$ cat config.mk
export PLATFORM = ihp-sg13g2
export DESIGN_NAME = bram_port_arb
export DESIGN_NICKNAME = d
export VERILOG_FILES = /design/src/rtl/bram_arb_pkg.sv /design/src/rtl/bram_arb_rr.sv /design/src/rtl/bram_port_arb.sv
export SDC_FILE = /design/constraint.sdc
export NUM_CORES = 1
export LEC_CHECK = 0
export BUFFER_PORTS_ARGS = -buffer_cell sg13g2_buf_2
export CORE_MARGIN = 30
export CORE_UTILIZATION = 50
export DETAILED_ROUTE_END_ITERATION = 7
export PLACE_DENSITY_LB_ADDON = 0.3
export RECOVER_POWER = 25
export SETUP_SLACK_MARGIN = 0.05
export SLEW_MARGIN = 40
export SYNTH_ARGS = -nofsm -noshare
export SYNTH_HDL_FRONTEND = slang
export SYNTH_SLANG_ARGS = --single-unit
$ cat constraint.sdc
create_clock -name a_clk -period 1 [get_ports a_clk]
set_input_delay 0.05 -clock a_clk [delete_from_list [all_inputs] [get_ports a_clk]]
set_output_delay 0.05 -clock a_clk [all_outputs]
set_load 0.02 [all_outputs]
$ cat src/rtl/bram_arb_pkg.sv
// Shared FSM state encoding and requester count for the BRAM port arbiter.
package bram_arb_pkg;
  localparam int unsigned NREQ = 2;

  typedef enum logic [1:0] {
    IDLE   = 2'd0,
    ACCESS = 2'd1,
    RESP   = 2'd2
  } state_t;
endpackage

$ cat src/rtl/bram_arb_rr.sv
// Round-robin winner select: a lone requester wins; on a tie the one not granted last wins.
module bram_arb_rr
  import bram_arb_pkg::*;
(
  input  logic [NREQ-1:0] req,
  input  logic            ptr,
  output logic [NREQ-1:0] win
);

  always_comb begin
    win = '0;
    case (req)
      2'b01:   win = 2'b01;
      2'b10:   win = 2'b10;
      2'b11:   win = ptr ? 2'b01 : 2'b10;
      default: win = '0;
    endcase
  end

endmodule

$ cat src/rtl/bram_port_arb.sv
// Two-requester arbiter sharing one BRAM port; one transaction every three cycles.
module bram_port_arb
  import bram_arb_pkg::*;
#(
  parameter int DATA_WIDTH = 8,
  parameter int ADDR_WIDTH = 4
) (
  input  logic                       a_clk,
  input  logic                       rst,
  input  logic [NREQ-1:0]            req,
  input  logic [NREQ-1:0]            wr,
  input  logic [2*ADDR_WIDTH-1:0]    addr,
  input  logic [2*DATA_WIDTH-1:0]    wdata,
  output logic [NREQ-1:0]            gnt,
  output logic [NREQ-1:0]            rvalid,
  output logic [DATA_WIDTH-1:0]      rdata,
  output logic                       busy,
  output logic                       mem_en,
  output logic                       mem_wr,
  output logic [ADDR_WIDTH-1:0]      mem_addr,
  output logic [DATA_WIDTH-1:0]      mem_wdata,
  input  logic [DATA_WIDTH-1:0]      mem_rdata
);

  state_t                state, state_n;
  logic                  last, last_n;
  logic [NREQ-1:0]       win;
  logic                  widx;
  logic [NREQ-1:0]       gnt_n, rvalid_n;
  logic [DATA_WIDTH-1:0] rdata_n, mem_wdata_n;
  logic [ADDR_WIDTH-1:0] mem_addr_n;
  logic                  mem_en_n, mem_wr_n, busy_n;

  bram_arb_rr u_rr (
    .req (req),
    .ptr (last),
    .win (win)
  );

  assign widx = win[1];

  // The last-winner pointer doubles as the owner of the in-flight transaction.
  always_comb begin
    state_n     = state;
    last_n      = last;
    gnt_n       = '0;
    rvalid_n    = '0;
    mem_en_n    = 1'b0;
    rdata_n     = rdata;
    mem_wr_n    = mem_wr;
    mem_addr_n  = mem_addr;
    mem_wdata_n = mem_wdata;
    case (state)
      IDLE: begin
        if (|req) begin
          state_n     = ACCESS;
          last_n      = widx;
          gnt_n       = win;
          mem_en_n    = 1'b1;
          mem_wr_n    = wr[widx];
          mem_addr_n  = widx ? addr[ADDR_WIDTH +: ADDR_WIDTH] : addr[0 +: ADDR_WIDTH];
          mem_wdata_n = widx ? wdata[DATA_WIDTH +: DATA_WIDTH] : wdata[0 +: DATA_WIDTH];
        end
      end
      ACCESS: state_n = RESP;
      RESP: begin
        state_n = IDLE;
        if (!mem_wr) begin
          rdata_n  = mem_rdata;
          rvalid_n = last ? 2'b10 : 2'b01;
        end
      end
      default: state_n = IDLE;
    endcase
    busy_n = (state_n != IDLE);
  end

  always_ff @(posedge a_clk) begin
    if (rst) begin
      state     <= IDLE;
      last      <= 1'b1;
      gnt       <= '0;
      rvalid    <= '0;
      rdata     <= '0;
      busy      <= 1'b0;
      mem_en    <= 1'b0;
      mem_wr    <= 1'b0;
      mem_addr  <= '0;
      mem_wdata <= '0;
    end else begin
      state     <= state_n;
      last      <= last_n;
      gnt       <= gnt_n;
      rvalid    <= rvalid_n;
      rdata     <= rdata_n;
      busy      <= busy_n;
      mem_en    <= mem_en_n;
      mem_wr    <= mem_wr_n;
      mem_addr  <= mem_addr_n;
      mem_wdata <= mem_wdata_n;
    end
  end

endmodule

==> impl_metrics.py, run 1 <==
metrics = {
    "cells_and_area": {
        "num_antenna_cells": 0,
        "final_cells": 277,
        "synthToLayoutAreaGrowth_pct": 34.72,
        "fin_nets": 315,
        "final_util_pct": 70.36,
        "multi_input_area_um2": 1045,
        "drive_gt1_share_pct": 25.27,
        "final-seq-area_um2": 1470,
        "nFillCells": 273,
    },
    "run_status": {
        "outcome": "finished, final reports clean",
    },
    "detailed_routing": {
        "num_vias": 1469,
        "post-route-drc-count": 0,
        "first_pass_iters": 4,
        "drtAntennaViolNets": 0,
        "wl_um": 6864,
        "wire_per_inst_um": 24.78,
        "drt_iter0_drc": 88,
        "vias_per_cell": 5.303,
    },
    "synth": {
        "synth_cell_types": 20,
        "syn_inst": 164,
        "ys_ff_latch": 30,
        "ys_seq_area_share_pct": 52.67,
        "yosysWarnings": 1,
        "avgSynthCellArea_um2": 17.02,
        "synthesis.area_um2": 2791,
    },
    "global_routing": {
        "grtUsageTotal_pct": 5.228,
        "grt_pass1_wl_um": 10130,
        "gr-total-overflow": 0,
        "first_global_vias": 1561,
        "antenna_found_initial": 0,
        "grt_max_degree": 9,
    },
    "sta": {
        "finClkSkew_ns": 0.007184,
        "finalSetupViolCount": 0,
        "tns_ns": 0,
        "slew_viol_final": 0,
        "period_share_pct": 88.20,
        "worst_hold_slack_ns": 0.008209,
        "tightestPinTransition_ns": 0.1620,
        "slew-limit-headroom_pct": 93.54,
        "rsz0062_at_grt": "true",
        "fin_crit_ns": 0.8820,
        "drv_fanout": 0,
        "fmax_ghz": 1.134,
        "final_hold_viol_count": 0,
    },
    "worst_setup_path": {
        "r2r_setup_slack_ns": 0.12,
        "path_cells": "nor2_1 > nand2b_1 > buf_2 > a221oi_1",
        "crit_required_ns": 1.07,
        "crit_type": "reg2reg",
        "critPathCaptureType": "flop",
        "cp_max_fo": 8,
        "cpPeakStageDelay_ns": 0.22,
        "crit_path_start_kind": "flop",
        "crit_arrival_ns": 0.95,
        "critPathSlowestCell": "dfrbpq_1",
    },
    "job": {
        "drv_cap": 0,
    },
    "floorplan": {
        "die_w_um": 134.7,
        "io_pins": 65,
        "dieArea_um2": 18150,
        "start_util_pct": 52.22,
        "rows": 19,
        "n_tap_cell": 0,
        "core_area_um2": 5343,
        "die_h_um": 134.7,
    },
    "clock_network": {
        "htree_num_levels": 3,
        "cts_buffers": 9,
        "path_clk_slew_ns": 0.04,
        "tritoncts": "done",
        "clock_latency_ns": 0.22,
        "clockBufferDepth": 2,
        "clock_sinks": 30,
        "root_buffer": "buf_4",
        "post_cts.repair.setup_buffers": 0,
    },
    "power": {
        "vdd_ir_drop_max_mv": 7.512,
        "p_leak_nw": 118.2,
        "powerDensity_nw_per_um2": 748.1,
    },
    "worst_hold_path": {
        "hp-class": "in2reg",
    },
    "placed_design": {
        "globalplace.congestion": 0.5277,
        "dp_cells": 265,
        "place.port_buffers": 64,
        "dp_hpwl_um": 5633,
    },
}
[stage by stage]
step,power [W],setup WS [ns],cell area (um^2)
3_5_place_dp,0.002207,0.08084,3618
5_1_grt,0.002927,0.01696,3759
3_3_place_gp,0.002199,0.1188,3618
6_report,0.002812,0.1180,3759
2_1_floorplan,0.002035,0.2112,3001
4_1_cts,0.002833,0.05006,3759
[what timing repair did]
| item | in CTS | in global routing |
|---|---|---|
| hold buffers | 0 | 1 |
| hold endpoints to repair | 0 | 1 |
| setup endpoints to repair | 0 | 17 |
| gates resized for setup | 0 | 5 |
[area by class of cell]
cell class	instances	area share, %
flip-flops and latches	30	39.09
repair buffers	89	20.99
tie cells	30	5.792
clock buffers	9	3.475
clock inverters	2	0.2896
multi-input cells	100	27.80
inverters	17	2.558
[synth_stat cells]
library cell | count | area, um^2
buf_1 | 4 | 29.03
or2_1 | 2 | 18.14
o21ai_1 | 22 | 199.6
a21o_1 | 1 | 12.70
and2_1 | 14 | 127.0
nor3_1 | 4 | 36.29
nand2b_1 | 2 | 18.14
a221oi_1 | 26 | 377.4
inv_1 | 16 | 87.09
tiehi | 1 | 7.258
a21oi_1 | 10 | 90.72
nor2_2 | 2 | 21.77
buf_8 | 2 | 47.17
dfrbpq_1 | 30 | 1470
buf_2 | 8 | 72.58
nand3_1 | 9 | 81.65
nand2_1 | 4 | 29.03
buf_4 | 2 | 29.03
nor2_1 | 4 | 29.03
inv_2 | 1 | 7.258
[per-layer routing]
layer   global-route usage [%]  vias to the layer above  wire (um)
Metal1                       -                      809          -
Metal2                   13.37                      636       3778
Metal3                   8.127                       24       2963
Metal4                       0                        0        121
Metal5                       0                        -          0
[power breakdown]
group,internal (W),total (W),switching [W]
Clock,0.000334,0.000624,0.000290
Combinational,0.000177,0.000428,0.000251
Sequential,0.00173,0.00176,0.0000297
Total,0.00224,0.00281,0.000570
[registers in the layout, summed over array words and instances, names as in the netlist]
name / flops
mem_wdata: 8
mem_en: 1
rdata: 8
rvalid: 2
busy: 1
mem_wr: 1
gnt: 2
mem_addr: 4
last: 1
state: 2
[critical path, delay by kind of cell (launching register included)]
| family | cells | cell delay, ns |
|---|---|---|
| buf+inv | 1 | 0.13 |
| flops | 1 | 0.22 |
| compound gates | 1 | 0.17 |
| simple gates | 2 | 0.21 |
[cell usage in the layout, fill, tap and decap left out, drive strengths merged, types with 2 or more instances in the layout]
cell type / count
buf: 97
dfrbpq: 30
tiehi: 30
a221oi: 26
o21ai: 22
inv: 19
and2: 14
a21oi: 10
nand3: 9
nor2: 6
nor3: 4
nand2: 4
nand2b: 2
or2: 2
[logic make-up (layout without fill, tap and decap cells)]
logic type             after synthesis  count (layout)  share of synthesized area [%]
buffers and inverters               33             117                          9.753
and+or+nand+nor                     41              41                          12.94
other                                1              30                         0.2601
AOI/OAI and AO/OA                   59              59                          24.38
DFF                                 30              30                          52.67
[path summary, 6_finish.rpt]
check,from,endpoint,depth (start not counted)
setup / recovery,state[0],mem_wdata[7],4
hold / removal,mem_rdata[1],rdata[1],3
setup reg to reg,state[0],mem_wdata[7],4
hold reg to reg,mem_wdata[2],mem_wdata[2],2
(Power assumes the default switching activity.)
==> inputs of run 2 (changes only) <==
--- a/config.mk
+++ b/config.mk
@@ -5,9 +5,11 @@
 export SDC_FILE = /design/constraint.sdc
 export NUM_CORES = 1
 export LEC_CHECK = 0
+export ABC_AREA = 1
 export BUFFER_PORTS_ARGS = -buffer_cell sg13g2_buf_2
 export CORE_MARGIN = 30
 export CORE_UTILIZATION = 50
+export CTS_CLUSTER_SIZE = 5
 export DETAILED_ROUTE_END_ITERATION = 7
 export PLACE_DENSITY_LB_ADDON = 0.3
 export RECOVER_POWER = 25
==> run 2 against run 1 <==
Sequential cell count is the same. First-iteration DRC count decreased by 51%. Maximum frequency increased by 2.6%. Clock power down 2%. Clock skew decreased by 0.0022 ns. Register-to-register slack better by 0.02 ns. Worst setup slack better by 0.022 ns. Largest cell class unchanged.
==> impl_metrics.py, run 2 <==
metrics = {
    "sta": {
        "tns_ns": 0,
        "slew_viol_final": 0,
        "fmax_ghz": 1.163,
        "fin_crit_ns": 0.8595,
        "slew-limit-headroom_pct": 91.25,
        "rsz0062_at_grt": "false",
        "finClkSkew_ns": 0.004952,
        "finalSetupViolCount": 0,
        "period_share_pct": 85.95,
        "final_hold_viol_count": 0,
        "worst_hold_slack_ns": 0.02031,
        "tightestPinTransition_ns": 0.2195,
        "drv_fanout": 0,
    },
    "power": {
        "pwr-share-seq_pct": 61.9,
        "clock_power_share_pct": 21.3,
        "internal_power_w": 0.002292,
        "vdd_ir_drop_max_mv": 4.800,
        "powerDensity_nw_per_um2": 745.0,
        "switching_power_w": 0.0005746,
        "power.total_w": 0.002867,
        "swShare_pct": 20.04,
        "p_comb_share_pct": 16.9,
        "p_leak_nw": 134.5,
    },
    "synth": {
        "synth_cell_types": 19,
        "synthXorXnorAreaFrac_pct": 0,
        "synth_top_area_cell": "dfrbpq_1",
        "synthesis.area_um2": 2928,
        "synth_comb_area_leader": "simple AND/OR/NAND/NOR gates",
        "yosys.area_share.simple_pct": 32.16,
        "synth_common_cells": "30 x dfrbpq_1, 23 x nor2_1, 19 x nor2b_1, 18 x nand2_2, 17 x inv_1",
        "yosysWarnings": 1,
        "synth.area.top_cells": "dfrbpq_1 50%, nand2_2 6.7%, nor2b_1 5.9%, nor2_1 5.7%, nor2_2 4.5%",
        "synth_ff_type": "dfrbpq_1",
        "yosysMostFrequentCell": "dfrbpq_1",
        "syn_inst": 178,
        "ys_ff_latch": 30,
        "synth_compound_area_share_pct": 7.063,
        "avgSynthCellArea_um2": 16.45,
        "yosysTopAreaCellShare_pct": 50.19,
        "muxShareOfSynthArea_pct": 0,
        "ys_seq_area_share_pct": 50.19,
    },
    "floorplan": {
        "core_area_um2": 5734,
        "start_util_pct": 51.08,
        "die_w_um": 136.5,
        "dieArea_um2": 18640,
        "io_pins": 65,
        "rows": 20,
        "die_h_um": 136.5,
        "n_tap_cell": 0,
    },
    "cells_and_area": {
        "num_antenna_cells": 0,
        "final_util_pct": 67.12,
        "fin_nets": 333,
        "nFillCells": 330,
        "synthToLayoutAreaGrowth_pct": 31.41,
        "most-common-layout-cells": "53 x buf_2, 30 x dfrbpq_1, 30 x tiehi, 28 x buf_1, 23 x nor2_1",
        "top_regs": "mem_wdata (8), rdata (8), mem_addr (4)",
        "drive_gt1_share_pct": 38.64,
        "design_area_um2": 3848,
        "final_common_cell": "buf_2",
    },
    "clock_network": {
        "htree_num_levels": 3,
        "clock_latency_ns": 0.22,
        "clock_sinks": 30,
        "root_buffer": "buf_4",
        "tritoncts": "done",
        "clockBufferDepth": 2,
        "cts_buffers": 9,
        "path_clk_slew_ns": 0.04,
    },
    "worst_hold_path": {
        "hold_end": "rdata[3]",
        "hold_depth": 3,
        "min_from": "mem_rdata[3]",
        "hp-class": "in2reg",
    },
    "placed_design": {
        "place.port_buffers": 64,
        "place_area_um2": 3683,
        "dp_hpwl_um": 5220,
        "globalplace.congestion": 0.5469,
    },
    "detailed_routing": {
        "wire_per_inst_um": 20.98,
        "post-route-drc-count": 0,
        "first_pass_iters": 4,
        "drtAntennaViolNets": 0,
        "vias_per_cell": 4.376,
        "num_vias": 1291,
        "wl_um": 6190,
        "drt_iter0_drc": 43,
    },
    "worst_setup_path": {
        "crit_type": "reg2reg",
        "crit_arrival_ns": 0.96,
        "crit-reg2reg-launch": "state[0]",
        "path_cells": "nor2_2 > nand2_2 > inv_4 > buf_8 > nand2_2 > nor2_2 > nor2b_2",
        "r2r-end": "mem_addr[1]",
        "cp_max_fo": 8,
        "cpPeakStageDelay_ns": 0.21,
        "critPathSlowestCell": "dfrbpq_1",
        "crit_required_ns": 1.10,
        "critPathCaptureType": "flop",
        "crit_path_start_kind": "flop",
        "crit_family": "simple AND/OR/NAND/NOR gates",
        "r2r_setup_slack_ns": 0.14,
        "crit_buf_inv": 2,
        "reg2reg_depth": 7,
    },
    "global_routing": {
        "antenna_found_initial": 0,
        "gr-total-overflow": 0,
        "first_global_vias": 1375,
        "grtUsageTotal_pct": 4.708,
        "grt_pass1_wl_um": 9043,
        "grt_max_degree": 9,
    },
    "job": {
        "drv_cap": 0,
    },
    "run_status": {
        "outcome": "finished, final reports clean",
    },
}
==> run 2: kinds of logic (layout without fill, tap and decap cells) <==
family                 count (synthesis)  count (layout)
and+or+nand+nor                      101             101
DFF                                   30              30
buffers and inverters                 28             116
AOI/OAI and AO/OA                     18              18
other                                  1              30
==> run 2: worst max path at each step <==
stage                     slack, ns  cells after the start           end  startpoint
after floorplan                0.23                      5   mem_addr[0]    state[0]
after global placement         0.11                      7  mem_wdata[7]    state[0]
after detailed placement       0.09                      6  mem_wdata[6]        last
after CTS                      0.08                      6  mem_wdata[6]        last
after global routing           0.08                      7   mem_addr[1]    state[0]
final                          0.14                      7   mem_addr[1]    state[0]
==> run 2: worst min-delay path: cells and delay by family <==
family	cells	cell delay, ns
buffers and inverters	1	0.06
AND/OR/NAND/NOR	2	0.10
==> run 2: per-stage QoR <==
stage	worst slack (ns)	instances
final	0.1405	295
after global routing	0.07877	295
after CTS	0.07867	290
after detailed placement	0.08959	279
after global placement	0.1144	279
after floorplan	0.2256	207
==> run 2: cell type report <==
cell class                 count  area (um^2)  share of cell area (%)
sequential                    30         1470                   38.19
multi-input combinational    119         1149                   29.84
timing repair buffer          84        738.5                   19.19
tie                           30        217.7                   5.658
inverter                      21        132.5                   3.442
clock buffer                   9        130.6                   3.395
clock inverter                 2        10.89                  0.2829
==> run 2: timing repair <==
item | 4_1_cts | 5_1_grt
setup endpoints to repair | 0 | 6
resized for setup | 0 | 1
setup buffers | 0 | 4
hold buffers | 0 | 1
hold endpoints to repair | 0 | 1
==> run 2: power groups by stage <==
stage	Sequential, W	Clock [W]	Combinational [W]
after global routing	0.00178	0.000676	0.000533
after floorplan	0.00184	0	0.000292
after global placement	0.00179	0	0.000482
final	0.00177	0.000609	0.000484
after detailed placement	0.00179	0	0.000486
after CTS	0.00178	0.000622	0.000488
==> run 2: per-layer routing <==
layer | up-vias | global-route usage [%] | routed length (um) | part of all wire, %
Metal2 | 509 | 12.13 | 3568 | 58
Metal5 | - | 0 | 0 | 0
Metal1 | 771 | - | - | -
Metal4 | 0 | 0 | 43 | 0.69
Metal3 | 11 | 7.263 | 2578 | 42
